`src/rtl/tlu_trigger_logic.sv`:
```
// TLU trigger decision: coincidence, veto/prescale/busy qualification, ID and time stamping, record queue.
// Optional prescaler compiled in with `define TLU_TRIGGER_PRESCALE_EN.
module tlu_trigger_logic #(
  parameter int N_IN          = 4,
  parameter int N_OUT         = 6,
  parameter int LE_WIDTH      = 8,
  parameter int TRIG_ID_WIDTH = 32,
  parameter int TS_WIDTH      = 64,
  parameter int REC_DEPTH     = 4
) (
  input  logic                                      SYS_CLK,
  input  logic                                      SYS_RST_N,
  input  logic                                      START,
  input  logic [N_IN-1:0]                           CONF_EN_INPUT,
  input  logic [1:0]                                CONF_MODE,
  input  logic [3:0]                                CONF_MAJORITY,
  input  logic [LE_WIDTH-1:0]                       CONF_MAX_LE_DISTANCE,
  input  logic [15:0]                               CONF_PRESCALE,
  input  logic [N_OUT-1:0]                          CONF_EN_OUTPUT,
  input  logic                                      TEST_PULSE,
  input  logic                                      VETO,
  input  logic [N_IN-1:0]                           IN_VALID,
  input  logic [N_IN*LE_WIDTH-1:0]                  IN_LE_REL,
  input  logic [N_OUT-1:0]                          OUT_READY,
  output logic                                      TRIG,
  output logic [LE_WIDTH-1:0]                       TRIG_LE,
  output logic [TRIG_ID_WIDTH-1:0]                  TRIG_ID,
  output logic [TS_WIDTH-1:0]                       TIME_STAMP,
  output logic                                      REC_VALID,
  input  logic                                      REC_READY,
  output logic [TRIG_ID_WIDTH+TS_WIDTH+N_IN*LE_WIDTH-1:0] REC_DATA,
  output logic [31:0]                               SKIP_CNT,
  output logic [15:0]                               VETO_CNT,
  output logic [7:0]                                LOST_CNT
);
  localparam int LES_W = N_IN * LE_WIDTH;
  localparam int REC_W = TRIG_ID_WIDTH + TS_WIDTH + LES_W;
  localparam int PTR_W = $clog2(REC_DEPTH);

  logic [N_IN-1:0]     active;
  logic [LES_W-1:0]    le_masked;
  logic [LE_WIDTH-1:0] le_max, le_min, le_span;
  logic [3:0]          hit_cnt;
  logic                coinc, gen_d;

  assign active = IN_VALID & CONF_EN_INPUT;

  genvar gi;
  generate
    for (gi = 0; gi < N_IN; gi++) begin : g_mask
      assign le_masked[gi*LE_WIDTH +: LE_WIDTH] =
        CONF_EN_INPUT[gi] ? IN_LE_REL[gi*LE_WIDTH +: LE_WIDTH] : '0;
    end
  endgenerate

  always_comb begin
    le_max  = '0;
    le_min  = '1;
    hit_cnt = '0;
    for (int i = 0; i < N_IN; i++) begin
      if (active[i]) begin
        if (IN_LE_REL[i*LE_WIDTH +: LE_WIDTH] > le_max) le_max = IN_LE_REL[i*LE_WIDTH +: LE_WIDTH];
        if (IN_LE_REL[i*LE_WIDTH +: LE_WIDTH] < le_min) le_min = IN_LE_REL[i*LE_WIDTH +: LE_WIDTH];
        hit_cnt = hit_cnt + 4'd1;
      end
    end
    le_span = (active != '0) ? le_max - le_min : '0;
    case (CONF_MODE)
      2'd0:    coinc = (CONF_EN_INPUT != '0) && (active == CONF_EN_INPUT);
      2'd1:    coinc = (active != '0);
      2'd2:    coinc = (CONF_MAJORITY != 4'd0) && (hit_cnt >= CONF_MAJORITY);
      default: coinc = 1'b0;
    endcase
    gen_d = (coinc && (le_span < CONF_MAX_LE_DISTANCE)) || TEST_PULSE;
  end

  // GEN and its hit data are registered so a candidate is judged one cycle after GEN rises
  logic                     gen_q, gen_prev_q, gen_prev_d, cand_test_q;
  logic [LE_WIDTH-1:0]      cand_max_q;
  logic [LES_W-1:0]         cand_le_q;
  logic [TRIG_ID_WIDTH-1:0] trig_id_q, trig_id_d;
  logic [TS_WIDTH-1:0]      ts_q, ts_d;
  logic [31:0]              skip_cnt_q, skip_cnt_d;
  logic [15:0]              veto_cnt_q, veto_cnt_d;
  logic [7:0]               lost_cnt_q, lost_cnt_d;
  logic [PTR_W:0]           wr_ptr_q, wr_ptr_d, rd_ptr_q, rd_ptr_d;
  logic                     cand, pass_pre, outs_ok, accept, trig;
  logic                     rec_empty, rec_full, rec_pop, rec_push;
`ifdef TLU_TRIGGER_PRESCALE_EN
  logic [15:0]              prescale_q, prescale_d;
`else
  logic                     unused_prescale;
  assign unused_prescale = ^CONF_PRESCALE;
`endif

  always_comb begin
    gen_prev_d = gen_q;
    cand       = gen_q && !gen_prev_q && !START;
`ifdef TLU_TRIGGER_PRESCALE_EN
    pass_pre   = cand_test_q || (prescale_q == CONF_PRESCALE);
    prescale_d = prescale_q;
    if (START)
      prescale_d = '0;
    else if (cand && !VETO && !cand_test_q)
      prescale_d = (prescale_q == CONF_PRESCALE) ? 16'd0 : prescale_q + 16'd1;
`else
    pass_pre   = 1'b1;
`endif
    outs_ok   = &(OUT_READY | ~CONF_EN_OUTPUT);
    accept    = cand && !VETO && pass_pre;
    trig      = accept && outs_ok;

    // Pop is honoured before push, so a full queue being drained still accepts a record
    rec_empty = (wr_ptr_q == rd_ptr_q);
    rec_full  = ((wr_ptr_q - rd_ptr_q) == (PTR_W+1)'(REC_DEPTH));
    rec_pop   = !rec_empty && REC_READY;
    rec_push  = trig && (!rec_full || rec_pop);
    wr_ptr_d  = wr_ptr_q + (PTR_W+1)'(rec_push);
    rd_ptr_d  = rd_ptr_q + (PTR_W+1)'(rec_pop);

    ts_d       = START ? TS_WIDTH'(1) : ((ts_q == '1) ? ts_q : ts_q + TS_WIDTH'(1));
    trig_id_d  = START ? '0 : trig_id_q + TRIG_ID_WIDTH'(trig);
    skip_cnt_d = START ? '0 : skip_cnt_q + 32'(accept && !outs_ok);
    veto_cnt_d = START ? '0 :
                 ((cand && VETO && veto_cnt_q != '1) ? veto_cnt_q + 16'd1 : veto_cnt_q);
    lost_cnt_d = (trig && !rec_push && lost_cnt_q != '1) ? lost_cnt_q + 8'd1 : lost_cnt_q;
  end

  always_ff @(posedge SYS_CLK or negedge SYS_RST_N) begin
    if (!SYS_RST_N) begin
      gen_q       <= 1'b0;
      gen_prev_q  <= 1'b0;
      cand_test_q <= 1'b0;
      cand_max_q  <= '0;
      cand_le_q   <= '0;
      trig_id_q   <= '0;
      ts_q        <= TS_WIDTH'(1);
      skip_cnt_q  <= '0;
      veto_cnt_q  <= '0;
      lost_cnt_q  <= '0;
      wr_ptr_q    <= '0;
      rd_ptr_q    <= '0;
`ifdef TLU_TRIGGER_PRESCALE_EN
      prescale_q  <= '0;
`endif
    end else begin
      gen_q       <= gen_d;
      gen_prev_q  <= gen_prev_d;
      cand_test_q <= TEST_PULSE;
      cand_max_q  <= le_max;
      cand_le_q   <= le_masked;
      trig_id_q   <= trig_id_d;
      ts_q        <= ts_d;
      skip_cnt_q  <= skip_cnt_d;
      veto_cnt_q  <= veto_cnt_d;
      lost_cnt_q  <= lost_cnt_d;
      wr_ptr_q    <= wr_ptr_d;
      rd_ptr_q    <= rd_ptr_d;
`ifdef TLU_TRIGGER_PRESCALE_EN
      prescale_q  <= prescale_d;
`endif
    end
  end

  logic [REC_W-1:0] rec_mem [REC_DEPTH];

  always_ff @(posedge SYS_CLK) begin
    if (rec_push) rec_mem[wr_ptr_q[PTR_W-1:0]] <= {trig_id_q, ts_q, cand_le_q};
  end

  assign TRIG       = trig;
  assign TRIG_LE    = trig ? cand_max_q : '0;
  assign TRIG_ID    = trig_id_q;
  assign TIME_STAMP = ts_q;
  assign REC_VALID  = !rec_empty;
  assign REC_DATA   = rec_empty ? '0 : rec_mem[rd_ptr_q[PTR_W-1:0]];
  assign SKIP_CNT   = skip_cnt_q;
  assign VETO_CNT   = veto_cnt_q;
  assign LOST_CNT   = lost_cnt_q;

endmodule

```
`config.mk`:
```
export PLATFORM = ihp-sg13g2
export DESIGN_NAME = tlu_trigger_logic
export DESIGN_NICKNAME = d
export VERILOG_FILES = /design/src/rtl/tlu_trigger_logic.sv
export SDC_FILE = /design/constraint.sdc
export NUM_CORES = 1
export LEC_CHECK = 0
export ABC_AREA = 1
export BUFFER_PORTS_ARGS = -buffer_cell sg13g2_buf_2
export CELL_PAD_IN_SITES_DETAIL_PLACEMENT = 1
export CELL_PAD_IN_SITES_GLOBAL_PLACEMENT = 1
export CORE_MARGIN = 22
export CORE_UTILIZATION = 25
export DETAILED_ROUTE_END_ITERATION = 10
export PLACE_DENSITY = 0.46
export SYNTH_ARGS = -nofsm -noshare
export SYNTH_HDL_FRONTEND = slang
export SYNTH_SLANG_ARGS = --single-unit
```
`constraint.sdc`:
```
create_clock -name SYS_CLK -period 6.5 [get_ports SYS_CLK]
set_input_delay 0.325 -clock SYS_CLK [delete_from_list [all_inputs] [get_ports SYS_CLK]]
set_output_delay 0.325 -clock SYS_CLK [all_outputs]
set_load 0.01 [all_outputs]
```
* After elaboration in Yosys (flattened, before gate mapping) *
Memories as Yosys holds them, arrays and structs flattened.
Index checks and enable logic that the tools add are counted.

word-level totals
  register bits after elaboration = 200
  memory bits (writable) = 512
  output and inout bits = 290
  logic and storage cells = 111
  memories = 1

operators by class
  $add $sub $neg = 12
  $lt $le $gt $ge = 10
  reduce and logical (&&, ||, !) cells = 29
  bitwise logic cells = 3
  mux-type cells = 36
  equality and inequality tests = 9

memories
  memory   words  width  rd ports  clocked after memory_dff  wr ports  RTL line  text
  rec_mem  4      128    1         0                         1         165       logic [REC_W-1:0] rec_mem [REC_DEPTH];

operator list
  cell                                                count
  two-way mux 8 bit                                   22
  two-way mux 128 bit                                 1
  two-way mux 64 bit                                  2
  adder 32 x 1 -> 32 bit                              2
  adder 64 x 1 -> 64 bit, second input constant       1
  == test 64 bit, second input constant               1
  two-way mux 32 bit                                  2
  < comparator 8 bit                                  4
  two-way mux 16 bit                                  2
  > comparator 8 bit                                  3
  adder 16 x 1 -> 16 bit, second input constant       1
  inequality test 16 bit, second input constant       1
  logical AND 1 bit                                   14
  adder 4 x 1 -> 4 bit, second input constant         3
  two-way mux 4 bit                                   3
  nonzero test 4 bit                                  3
  adder 8 x 1 -> 8 bit, second input constant         1
  > comparator 8 x 1 -> 1 bit, second input constant  1
  < comparator 8 bit, second input constant           1
  inequality test 8 bit, second input constant        1
  subtractor 8 bit                                    1
  logical NOT 1 bit                                   7
  adder 3 x 1 -> 3 bit                                2
  inverter 6 bit                                      1
  16 further kinds                                    19

* Depth between registers and ports, before layout *
Gate-level depths: netlist (run 1).

  depth after elaboration = 17
  gate-level depth with buffers = 67
  mapped depth without buffers = 66

* Worst setup path before layout (run 1) *
OpenSTA, ideal clock, no wires.

  kind = input port to flip-flop
  from = in START
  to = reg skip_cnt_q[31] (netlist: SKIP_CNT[31])
  slack = 2.871 ns
  data arrival time = 3.500 ns
  buffers on the path = 1
  stages on the path = 67
  cells stage by stage = buf_8 -> nor2_2 -> nand2_1 -> nor2_2 -> and3_2 -> nand2_1 -> inv_2 -> nand2_2 -> inv_4 -> nand2_1 -> inv_2 -> nand2_2 -> inv_2 -> nand2_1 -> inv_2 -> nand2_1 -> inv_2 -> nand2_1 -> [... 31 more ...] -> nand2_2 -> inv_4 -> nand2_2 -> inv_4 -> nand2_1 -> inv_2 -> nand2_2 -> inv_4 -> nand2_2 -> inv_2 -> nand2_1 -> inv_4 -> nand2_2 -> inv_2 -> nand2_2 -> inv_4 -> nor2_1 -> nor3_1

on the way
  longest elaborated chain between the ends = 6

ends and longest elaborated chain
  what                      RTL line  text
  from (decl)               13        input logic START,
  logical NOT 1 bit         98        cand = gen_q && !gen_prev_q && !START;
  logical AND 1 bit         98
  logical AND 1 bit         110       accept = cand && !VETO && pass_pre;
  logical AND 1 bit         123       skip_cnt_d = START ? '0 : skip_cnt_q + 32'(accept && !outs_ok);
  adder 32 x 1 -> 32 bit    123
  two-way mux 32 bit (*)    123
  named net skip_cnt_d[31]  83        logic [31:0] skip_cnt_q, skip_cnt_d;
  to (signal assigned)      154       skip_cnt_q <= skip_cnt_d;
  to (decl)                 83

Mark *: on every way through the listed nets, which the timed path passes. The rest lies on a longest branch.
A chain may end at the register's enable or synchronous reset.

* Worst setup path after layout (run 1) *
  from = in CONF_EN_INPUT[0]
  to = reg gen_q (netlist: gen_prev_d)

on the way
  longest elaborated chain between the ends = 16
  elaborated cells on any way between the ends = 40
  classes of those cells = add/sub (4); order compare (8); eq/ne (1); mux (20); bitwise (1); reduce/logical (6)

ends and longest elaborated chain
  what                    RTL line  text
  from (decl)             14        input logic [N_IN-1:0] CONF_EN_INPUT,
  bitwise AND 4 bit (*)   46        assign active = IN_VALID & CONF_EN_INPUT;
  two-way mux 8 bit (*)   61        if (active[i]) begin
  > comparator 8 bit      62        if (IN_LE_REL[i*LE_WIDTH +: LE_WIDTH] > le_max) le_max = IN_LE_REL[i*LE_WIDTH +: LE_WIDTH];
  two-way mux 8 bit       62
  two-way mux 8 bit (*)   61
  > comparator 8 bit      62
  two-way mux 8 bit       62
  two-way mux 8 bit (*)   61
  [... 2 more ...]        n/a
  two-way mux 8 bit (*)   61
  named net le_max[2]     42        logic [LE_WIDTH-1:0] le_max, le_min, le_span;
  subtractor 8 bit (*)    67        le_span = (active != '0) ? le_max - le_min : '0;
  two-way mux 8 bit (*)   67
  < comparator 8 bit (*)  74        gen_d = (coinc && (le_span < CONF_MAX_LE_DISTANCE)) || TEST_PULSE;
  logical AND 1 bit (*)   74
  logical OR 1 bit (*)    74
  named net gen_d         44        logic coinc, gen_d;
  to (signal assigned)    147       gen_q <= gen_d;
  to (decl)               78        logic gen_q, gen_prev_q, gen_prev_d, cand_test_q;

Marked as above.

==> summary.txt, run 1 <==
Floorplan
  • # Taps: 0
  • Die W: 551 um
  • Die ar.: 0.304 mm2
  • DIE HEIGHT: 551 um
  • Initial core utilization: 25.1%
  • Ports: 378
  • Std cell rows: 134
  • Core ar.: 0.257 mm2

STA
  • Max Slew Vio Count: 0
  • Rel. slew slack: 76.7%
  • Fin crit share: 68.7%
  • Final hold vios: 0
  • Setup tns final: 0 ps
  • Max-fanout violation count: 1
  • RSZ-0062 raised after global routing: no
  • Clk_skew: 30.8 ps
  • Worst Max-Slew Pin Slew: 585 ps
  • Final Setup Violations: 0
  • Fmax: 0.224 GHz
  • Final Critical Period: 4470 ps

Place
  • Placed Instances: 5107
  • Placed inst area: 0.0715 mm2
  • RD Place Congestion: 0.518
  • PortBufs: 361
  • Post-DP HPWL: 128 mm

Drt
  • DRT antenna net count: 0
  • Vias: 28.9k
  • WL/cell: 30.9 um
  • DRT Wirelength: 162 mm
  • Avg Vias per Cell: 5.53
  • Initial drt markers: 876
  • First-pass iteration count of the detailed router: 4
  • Remaining DRCs: 0

Global routing
  • Initial antenna violation count: 0
  • GR Overflow Total: 0
  • Vias in the first global route: 31.8k
  • Largest net degree at the start of global routing: 17
  • GRT Total Usage: 6.82%
  • Wire length of the first global-routing pass: 239 mm

Synth
  • Top cell type's share of synthesized area: 54.2%
  • Post-synthesis sequential area ratio: 54.2%
  • Synth area leaders: dfrbpq_1, o21ai_1, nand2_1, a21oi_1, nor2_1
  • Mapped Cells: 4154
  • Synth area leader: dfrbpq_1
  • Count of cell types in the netlist: 39
  • Yosys Warn Count: 1
  • Synthesized cell area: 0.0643 mm2
  • Syn Area/Cell: 15.5 um2
  • Flops & latches, synth: 712

Clock tree
  • H-tree Lvls: 4
  • Clock Sinks: 712
  • Num CTS Buffers: 106
  • Setup Fix Bufs, Post-CTS: 0
  • Worst skew pair latency: 390 ps
  • CTS tree: done
  • Clk root buf: buf_16
  • Worst-path clk slew: 30 ps
  • Max clock buf depth: 3

Final layout
  • Most frequent cells in the layout: nand2_1, dfrbpq_1, o21ai_1, tiehi, inv_1
  • Final #Nets: 5304
  • Ant. Diodes: 0
  • Share of cells above drive strength 1: 13.3%
  • Final Non-Filler Cells: 5221
  • Final Util: 29.9%
  • Layout area overhead: 19.2%
  • Fill cells: 18.7k
  • Most common cell after layout, fill and taps aside: nand2_1
  • Post-layout instance area: 0.0766 mm2

Setup path
  • Critical Path AT: 4700 ps
  • CP Class: in2reg
  • Startpoint types: input port
  • CP Capture Type: flop
  • Worst endpoint required time: 6730 ps
  • Crit-path most repeated cell: nand2_2
  • Slowest stage delay, CP: 260 ps
  • Crit path max fanout: 8
  • Slowest CP cell: o21ai_1

Pwr
  • Leakage power: 11200 nW
  • PD cells: 159 mW/mm2
  • Worst VDD drop: 3.69 mV

Run status
  • Failing checks: max-fanout violations
  • Run status: finished, violations left

Job
  • Total of max-cap violations: 0

Worst hold path
  • Hold Path Class: in2reg
==> power breakdown <==
part           internal [mW]  switching, mW
Clock                   2.52           1.40
Combinational          0.746           1.38
Sequential              6.09         0.0474
Total                   9.36           2.83
==> routing by layer <==
layer	up-vias	share of wire [%]	wire (um)	track usage, %
Metal1	15700	-	-	-
Metal4	4	0.21	340	0
Metal2	13100	52	83300	15.4
Metal3	71	48	77900	12.1
Metal5	-	0.0056	9	0
==> path summary, 6_finish.rpt <==
kind	startpoint	to	slack (ps)	cells past startpoint
setup reg to reg	gen_prev_q$_DFF_PN0_	SKIP_CNT[31]$_DFF_PN0_	2510	66
max in group asynchronous	SYS_RST_N	TRIG_ID[2]$_DFF_PN0_	4810	7
min in group asynchronous	SYS_RST_N	TIME_STAMP[2]$_DFFE_PN0P_	290	1
hold / removal	IN_LE_REL[4]	cand_le_q[4]$_DFF_PN0_	130	3
hold reg to reg	gen_prev_d$_DFF_PN0_	gen_prev_q$_DFF_PN0_	220	0
setup / recovery	CONF_EN_INPUT[0]	gen_prev_d$_DFF_PN0_	2030	48
==> critical path, delay by kind of cell <==
family,cells,cell delay (ps)
AND/OR/NAND/NOR,39,2970
buffers and inverters,5,620
AO/OA/AOI/OAI,3,580
XOR/XNOR,1,200
==> logic make-up after synthesis <==
kind of cell,share of synthesized area (%)
AO/OA/AOI/OAI,14.4
XOR/XNOR,0.542
buffers and inverters,8.09
flip-flops,54.2
multiplexers,3.61
other,0.0113
AND/OR/NAND/NOR,19.1
==> stage by stage <==
| stage | power, mW | hold slack (ps) | setup slack [ps] |
|---|---|---|---|
| after floorplan | 7.44 | 193 | 2870 |
| after global placement | 8.43 | 274 | 1660 |
| after detailed placement | 8.43 | 261 | 1640 |
| after CTS | 12.4 | 12.9 | 2080 |
| after global routing | 12.8 | 5.03 | 1620 |
| final | 12.2 | 133 | 2030 |
==> flip-flops by register name, indices dropped and copies added (netlist names) <==
name,flops
rec_mem,512
TIME_STAMP,64
SKIP_CNT,32
TRIG_ID,32
cand_le_q,32
VETO_CNT,16
LOST_CNT,8
cand_max_q,8
rd_ptr_q,3
wr_ptr_q,3
gen_prev_d,1
gen_prev_q,1
==> cell usage after synthesis, drive strengths merged <==
cell	n
nand2b	20
mux2	128
and3	4
nor2	373
nand2	836
a22oi	20
inv	464
nor2b	32
a21oi	299
a21o	1
and2	3
buf	290
nand3b	2
or4	1
nand4	18
a221oi	1
tiehi	1
nor4	14
xnor2	18
or2	1
nand3	71
xor2	6
dfrbpq	712
o21ai	695
nor3	144
==> final cells by class <==
class / instances / area, um2 / share of cell area (%)
tie: 512 / 3720 / 4.85
sequential: 712 / 34900 / 45.5
multi-input combinational: 2687 / 24200 / 31.6
inverter: 464 / 2700 / 3.53
clock buffer: 113 / 5130 / 6.69
timing repair buffer: 733 / 5990 / 7.81
==> timing repair <==
| item | in CTS | in global routing |
|---|---|---|
| hold buffers | 0 | 1 |
| gates resized for setup | 0 | 0 |
| hold endpoints to repair | 0 | 1 |
(Power assumes the default switching activity.)
==> run 2, diff against run 1 <==
Settings changed: ABC_AREA 1 to 0, PLACE_DENSITY 0.46 to 0.44.
Clock period 6.5 ns to 4.2 ns, I/O delays scaled along.
==> run 2 against run 1 <==
Effect of this change:
- the flow still finishes with violations (max-fanout violations)
- critical path depth shrank 21
- highest routed layer unchanged
- hold slack got worse by 41 ps
- sequential power grew 55%
- register-to-register slack worse by 1900 ps
- power up 51%
- clock skew decreased by 2.5 ps
- design area grew 0.58%
- synthesized cell count is 28% lower
==> summary.txt, run 2 <==
Synth
  • Simple-gate share of the synthesized area: 11.3% (-7.8 points)
  • Synth area leader: dfrbpq_1
  • Mux contribution to synthesized area: 22.5% (+19 points)
  • XOR/XNOR share of the synthesized area: 3.69% (+3.2 points)
  • Synth area leaders: dfrbpq_1, mux2_1, mux4_1, buf_1, and2_1
  • Post-synthesis sequential area ratio: 54.1% (-0.10 points)
  • Syn Area/Cell: 21.7 um2 (+40%)
  • Flops & latches, synth: 712 (unchanged)
  • Synthesized cell area: 0.0644 mm2 (+0.19%)
  • Yosys Warn Count: 1 (unchanged)
  • Mapped Cells: 2976 (-28%)
  • Top cell type's share of synthesized area: 54.1% (-0.10 points)
  • Count of cell types in the netlist: 37 (-5.1%)
  • Synth cell count leaders: dfrbpq_1, mux2_1, buf_1, nor2_1, and2_1
  • Combinational family with the most area after synthesis: multiplexers
  • Compound-Gate Fraction of Synth Area: 3.25% (-11 points)
  • Dominant cell by count in the synthesized netlist: dfrbpq_1
  • Synth Flop Type: dfrbpq_1

Pwr
  • Clk pwr share: 32.9% (+0.6 points)
  • Flop pwr share: 51.4% (+1.1 points)
  • Leakage power: 11400 nW (+1.9%)
  • PD cells: 240 mW/mm2 (+51%)
  • P_sw: 3.43 mW (+21%)
  • Combinational fraction of design power: 15.8% (-1.6 points)
  • Internal power: 15.0 mW (+61%)
  • Sw Share: 18.5% (-4.7 points)
  • Worst VDD drop: 3.05 mV (-17%)

Drt
  • DRT Wirelength: 155 mm (-4.3%)
  • Routed Metal2 length: 79.4 mm (-4.7%)
  • DRT antenna net count: 0 (unchanged)
  • WL Metal3: 74.1 mm (-4.9%)
  • Metal4 wire length: 900 um (+160%)
  • Initial drt markers: 630 (-28%)
  • Avg Vias per Cell: 5.80 (+4.9%)
  • Vias: 23.4k (-19%)
  • Remaining DRCs: 0 (unchanged)
  • WL/cell: 38.2 um (+24%)
  • First-pass iteration count of the detailed router: 4 (unchanged)

Place
  • Post-DP HPWL: 120 mm (-6.2%)
  • PortBufs: 361 (unchanged)
  • RD Place Congestion: 0.519 (+0.31%)

Final layout
  • Final Util: 30.0% (+0.14 points)
  • Share of cells above drive strength 1: 13.3% (+0.043 points)
  • Final #Nets: 4125 (-22%)
  • Layout area overhead: 19.6%
  • Most frequent cells in the layout: dfrbpq_1, mux2_1, tiehi, buf_2, buf_1
  • Most common cell after layout, fill and taps aside: dfrbpq_1
  • Fill cells: 17.7k (-5.2%)
  • Reg area: 0.0349 mm2 (unchanged)
  • Ant. Diodes: 0 (unchanged)
  • Area of the multi-input gates: 0.0263 mm2 (+8.4%)
  • Max reg flops: 512 (unchanged)

Floorplan
  • Std cell rows: 134 (unchanged)
  • Initial core utilization: 25.1% (about the same)
  • # Taps: 0 (unchanged)
  • Die W: 552 um (about the same)
  • DIE HEIGHT: 552 um (about the same)
  • Core ar.: 0.257 mm2 (about the same)
  • Die ar.: 0.304 mm2 (+0.17%)
  • Ports: 378 (unchanged)

Global routing
  • Largest net degree at the start of global routing: 17 (unchanged)
  • Initial antenna violation count: 0 (unchanged)
  • Vias in the first global route: 26.9k (-15%)
  • Wire length of the first global-routing pass: 224 mm (-6.1%)
  • GRT Total Usage: 6.52% (-0.30 points)
  • GR Overflow Total: 0 (unchanged)

Setup path
  • Crit-path most repeated cell: a221oi_1
  • Slowest stage delay, CP: 360 ps (+100 ps)
  • Worst endpoint required time: 4450 ps (-2280 ps)
  • CP Class: in2reg
  • Reg2reg setup slack: 610 ps (-1900 ps)
  • Crit path max fanout: 5 (-3)
  • Critical Path AT: 4150 ps (-550 ps)
  • Worst R2R Start: gen_prev_d$_DFF_PN0_
  • Slowest CP cell: dlygate4sd3_1
  • Worst r2r path cells: 22 (-67%)
  • CP Capture Type: flop
  • R2r endpoint: SKIP_CNT[31]$_DFF_PN0_
  • Startpoint types: input port

STA
  • Final hold vios: 0 (unchanged)
  • Max-fanout violation count: 1 (unchanged)
  • Setup tns final: 0 ps (unchanged)
  • Max Slew Vio Count: 0 (unchanged)
  • Rel. slew slack: 79.1% (+2.5 points)
  • Final Setup Violations: 0 (unchanged)
  • Clk_skew: 28.3 ps (-2.53 ps)
  • Fin crit share: 92.8%
  • Worst Max-Slew Pin Slew: 523 ps (-61.7 ps)
  • Final Critical Period: 3900 ps
  • Final hold slack: 92.3 ps (-40.7 ps)
  • Fmax: 0.257 GHz
  • RSZ-0062 raised after global routing: no

Clock tree
  • Max clock buf depth: 3 (unchanged)
  • Clk root buf: buf_16
  • Clock Sinks: 712 (unchanged)
  • CTS tree: done
  • Num CTS Buffers: 106 (unchanged)
  • Worst-path clk slew: 30 ps (about the same)
  • H-tree Lvls: 4 (unchanged)
  • Worst skew pair latency: 380 ps (about the same)

Run status
  • Run status: finished, violations left
  • Failing checks: max-fanout violations

Worst hold path
  • Min-Delay Endpoint: cand_le_q[24]$_DFF_PN0_
  • Hold path startpoint: IN_LE_REL[24]
  • Hold Path Class: in2reg
  • Worst Hold Depth: 2 (-1)

Job
  • Total of max-cap violations: 0 (unchanged)
-- run 2: cell count changes after synthesis, sizes merged, moves of 128 or more --
| cell | before | now |
|---|---|---|
| nand2 | 836 | 125 |
| o21ai | 695 | 94 |
| mux2 | 128 | 531 |
| inv | 464 | 70 |
| a21oi | 299 | 53 |
| and2 | 3 | 204 |
| nor2 | 373 | 213 |
| mux4 | 0 | 128 |
-- run 2: routing by layer --
metal	global-route usage, %	part of all wire (%)
Metal5	0	0.15
Metal4	0	0.58
Metal3	11.5	48
Metal2	14.8	51
-- run 2: power groups by stage --
stage | combinational (mW) | sequential (mW) | clock (mW)
global route | 3.16 | 9.51 | 6.46
global placement | 2.96 | 9.57 | 0
floorplan | 2.29 | 9.53 | 0
detailed placement | 2.96 | 9.57 | 0
CTS | 2.98 | 9.50 | 6.20
finish | 2.91 | 9.49 | 6.07
-- run 2: cell type report --
class                           count  share of cell area (%)
Clock buffer                      113                    6.65
Sequential cell                   712                    45.2
Inverter                           70                   0.497
Multi-Input combinational cell   1847                    34.1
Timing Repair Buffer              788                    8.71
Tie cell                          512                    4.82
-- run 2: cells by family (layout without fill, tap and decap cells) --
| kind of cell | count (synthesis) | in the layout |
|---|---|---|
| muxes | 659 | 659 |
| xor gates and xnor gates | 164 | 164 |
| buffers and inverters | 416 | 971 |
| other | 1 | 512 |
| and+or+nand+nor | 819 | 819 |
| DFF | 712 | 712 |
| AOI/OAI and AO/OA | 205 | 205 |
-- run 2: what timing repair did --
action | CTS | global route
hold endpoints to repair | 14 | 0
setup endpoints to repair | 0 | 1
resized for setup | 0 | 20
hold buffers | 15 | 0
setup buffers | 0 | 9
-- run 2: worst max-delay path by stage --
stage | start | cells after the start | slack [ps] | endpoint
2_1_floorplan | IN_VALID[0] | 34 | 330 | gen_prev_d$_DFF_PN0_
3_3_place_gp | CONF_EN_INPUT[0] | 30 | -10 | gen_prev_d$_DFF_PN0_
3_5_place_dp | CONF_EN_INPUT[0] | 30 | -60 | gen_prev_d$_DFF_PN0_
4_1_cts | IN_LE_REL[19] | 29 | 50 | gen_prev_d$_DFF_PN0_
5_1_grt | gen_prev_d$_DFF_PN0_ | 22 | 90 | SKIP_CNT[31]$_DFF_PN0_
6_report | IN_LE_REL[20] | 27 | 300 | gen_prev_d$_DFF_PN0_
-- run 2: through the flow --
step | worst slack (ps) | instance area (um2) | total power [mW] | cells
final | 304 | 77100 | 18.5 | 4042
after floorplan | 330 | 68200 | 11.8 | 3487
after detailed placement | -59.3 | 71600 | 12.5 | 3906
after global routing | 87.6 | 77100 | 19.1 | 4042
after global placement | -9.81 | 71600 | 12.5 | 3906
after CTS | 54.1 | 76900 | 18.7 | 4034
-- run 2: critical path: cells and delay by family --
kind                   cells  cell delay [ps]
AOI/OAI and AO/OA         10             1590
buffers and inverters      6              910
muxes                      1              180
and+or+nand+nor           10             1280
==> run 3, diff against run 2 <==
Settings changed: CORE_UTILIZATION 25 to 50, PLACE_DENSITY 0.44 to 0.81.
==> run 3 against run 2 <==
Effect of this change:
- the run still ends with max-fanout violations unresolved
- critical path depth is 3 higher
- fmax fell by 5.1%
- non-clock buffer count down 76
- design area decreased by 0.87%
- via count increased by 6.5%
- hold slack worse by 15 ps
- clock skew increased by 0.53 ps
- sequential share of layout area up 0.40 points
- cell count decreased by 1.9%
- global-route usage increased by 4.9 points
==> summary.txt, run 3 (synthesis results as in run 2) <==
Setup path
  • Reg2reg setup slack: 400 ps (-210 ps)
  • Critical Path AT: 4330 ps (+180 ps)
  • Crit path max fanout: 8 (+3)
  • Crit-path most repeated cell: o21ai_1
  • Slowest stage delay, CP: 270 ps (-90 ps)
  • Slowest CP cell: or4_1
  • Worst endpoint required time: 4420 ps (-30 ps)
  • Startpoint types: input port
  • CP Class: in2reg
  • CP Capture Type: flop

STA
  • Max Slew Vio Count: 0 (unchanged)
  • Final hold vios: 0 (unchanged)
  • Clk_skew: 28.8 ps (+0.530 ps)
  • Max-fanout violation count: 1 (unchanged)
  • Final hold slack: 76.9 ps (-15.4 ps)
  • Final Critical Period: 4110 ps (+210 ps)
  • Setup tns final: 0 ps (unchanged)
  • Fin crit share: 97.8% (+5.0 points)
  • Worst Max-Slew Pin Slew: 642 ps (+119 ps)
  • Rel. slew slack: 74.4% (-4.7 points)
  • Fmax: 0.244 GHz (-5.1%)
  • Final Worst Setup Slack: 93.7 ps (-210 ps)
  • Final Setup Violations: 0 (unchanged)

Clock tree
  • Clock Sinks: 712 (unchanged)
  • Clk root buf: buf_16
  • Max clock buf depth: 3 (unchanged)
  • CTS tree: done
  • Worst skew pair latency: 360 ps (-20 ps)
  • Num CTS Buffers: 106 (unchanged)
  • Worst-path clk slew: 30 ps (about the same)
  • H-tree Lvls: 4 (unchanged)

Run status
  • Failing checks: max-fanout violations
  • Run status: finished, violations left

Pwr
  • Leakage power: 3310 nW (-71%)
  • Worst VDD drop: 8.55 mV (+180%)
  • PD cells: 239 mW/mm2 (-0.17%)

Floorplan
  • Core ar.: 0.127 mm2 (-50%)
  • Ports: 378 (unchanged)
  • # Taps: 0 (unchanged)
  • Die ar.: 0.162 mm2 (-47%)
  • DIE HEIGHT: 403 um (-27%)
  • Std cell rows: 94 (-30%)
  • Initial core utilization: 50.6% (+26 points)
  • Die W: 403 um (-27%)

Global routing
  • Wire length of the first global-routing pass: 215 mm (-3.8%)
  • Largest net degree at the start of global routing: 17 (unchanged)
  • Vias in the first global route: 27.0k (+0.57%)
  • Initial antenna violation count: 0 (unchanged)
  • GRT Total Usage: 11.4% (+4.9 points)
  • GR Overflow Total: 0 (unchanged)

Drt
  • Vias: 24.9k (+6.5%)
  • First-pass iteration count of the detailed router: 5 (+1)
  • WL Metal3: 59.8 mm (-19%)
  • Avg Vias per Cell: 6.29 (+8.5%)
  • WL/cell: 36.5 um (-4.5%)
  • Metal4 wire length: 3.54 mm (+290%)
  • DRT Wirelength: 145 mm (-6.3%)
  • DRT antenna net count: 0 (unchanged)
  • Routed Metal2 length: 81.5 mm (+2.7%)
  • Remaining DRCs: 0 (unchanged)
  • Initial drt markers: 1212 (+92%)
  • Uppermost layer routed: Metal5

Worst hold path
  • Hold Path Class: in2reg

Final layout
  • Share of cells above drive strength 1: 13.3% (-0.022 points)
  • Most frequent cells in the layout: dfrbpq_1, mux2_1, tiehi, buf_2, buf_1
  • Final #Nets: 4049 (-1.8%)
  • Max reg flops: 512 (unchanged)
  • Ant. Diodes: 0 (unchanged)
  • Post-layout instance area: 0.0764 mm2 (-0.87%)
  • Most common cell after layout, fill and taps aside: dfrbpq_1
  • Final Non-Filler Cells: 3966 (-1.9%)
  • Layout area overhead: 18.6%

Place
  • PortBufs: 361 (unchanged)
  • Placed inst area: 0.0708 mm2 (-1.0%)
  • Placed Instances: 3817 (-2.3%)
  • Placement Setup Slack: -97.6 ps (-38.3 ps)
  • RD Place Congestion: 0.545 (+4.9%)
  • Post-DP HPWL: 111 mm (-7.8%)

Job
  • Total of max-cap violations: 0 (unchanged)
-- run 3: final cells by class --
| type | instances | area [um2] |
|---|---|---|
| Fill cell | 7506 | 51000 |
| Sequential cell | 712 | 34900 |
| Multi-Input combinational cell | 1847 | 26300 |
| Timing Repair Buffer | 712 | 6040 |
| Clock buffer | 113 | 5130 |
| Tie cell | 512 | 3720 |
| Inverter | 70 | 386 |
-- run 3: per-stage QoR --
stage               power, mW  utilization (%)
floorplan                11.8                -
global placement         12.3             55.6
detailed placement       12.4             55.6
CTS                      18.3             59.7
global route             18.7             60.0
finish                   18.3             60.0
-- run 3: per-layer routing --
layer   up-vias  global-route usage (%)
Metal5        -                       0
Metal4        6                   0.292
Metal3      506                    17.0
Metal2    12000                    29.6
Metal1    12400                       -
-- run 3: report_power, final --
group / internal (mW) / switching [mW] / total, mW
combinational: 1.68 / 1.18 / 2.86
clock: 3.90 / 2.02 / 5.92
sequential: 9.42 / 0.0801 / 9.50
total: 15.0 / 3.28 / 18.3
-- run 3: final timing paths --
path	cells past startpoint	to	from
max reg2reg	21	TRIG_ID[31]$_DFF_PN0_	gen_prev_q$_DFF_PN0_
min in group asynchronous	1	TIME_STAMP[43]$_DFFE_PN0P_	SYS_RST_N
min	2	cand_le_q[12]$_DFF_PN0_	IN_LE_REL[12]
max	30	gen_prev_d$_DFF_PN0_	IN_LE_REL[13]
min reg2reg	0	gen_prev_q$_DFF_PN0_	gen_prev_d$_DFF_PN0_
max in group asynchronous	6	SKIP_CNT[7]$_DFF_PN0_	SYS_RST_N
-- run 3: what timing repair did --
action / 4_1_cts / 5_1_grt
hold buffers: 5 / 0
hold endpoints to repair: 5 / 0
resized for setup: 0 / 30
setup buffers: 0 / 32
setup endpoints to repair: 0 / 1
-- run 3: worst max-delay path, delay by kind of cell --
kind / cells / cell delay [ps]
AO/OA/AOI/OAI: 11 / 1660
buffers and inverters: 8 / 1020
multiplexers: 1 / 120
AND/OR/NAND/NOR: 10 / 1310
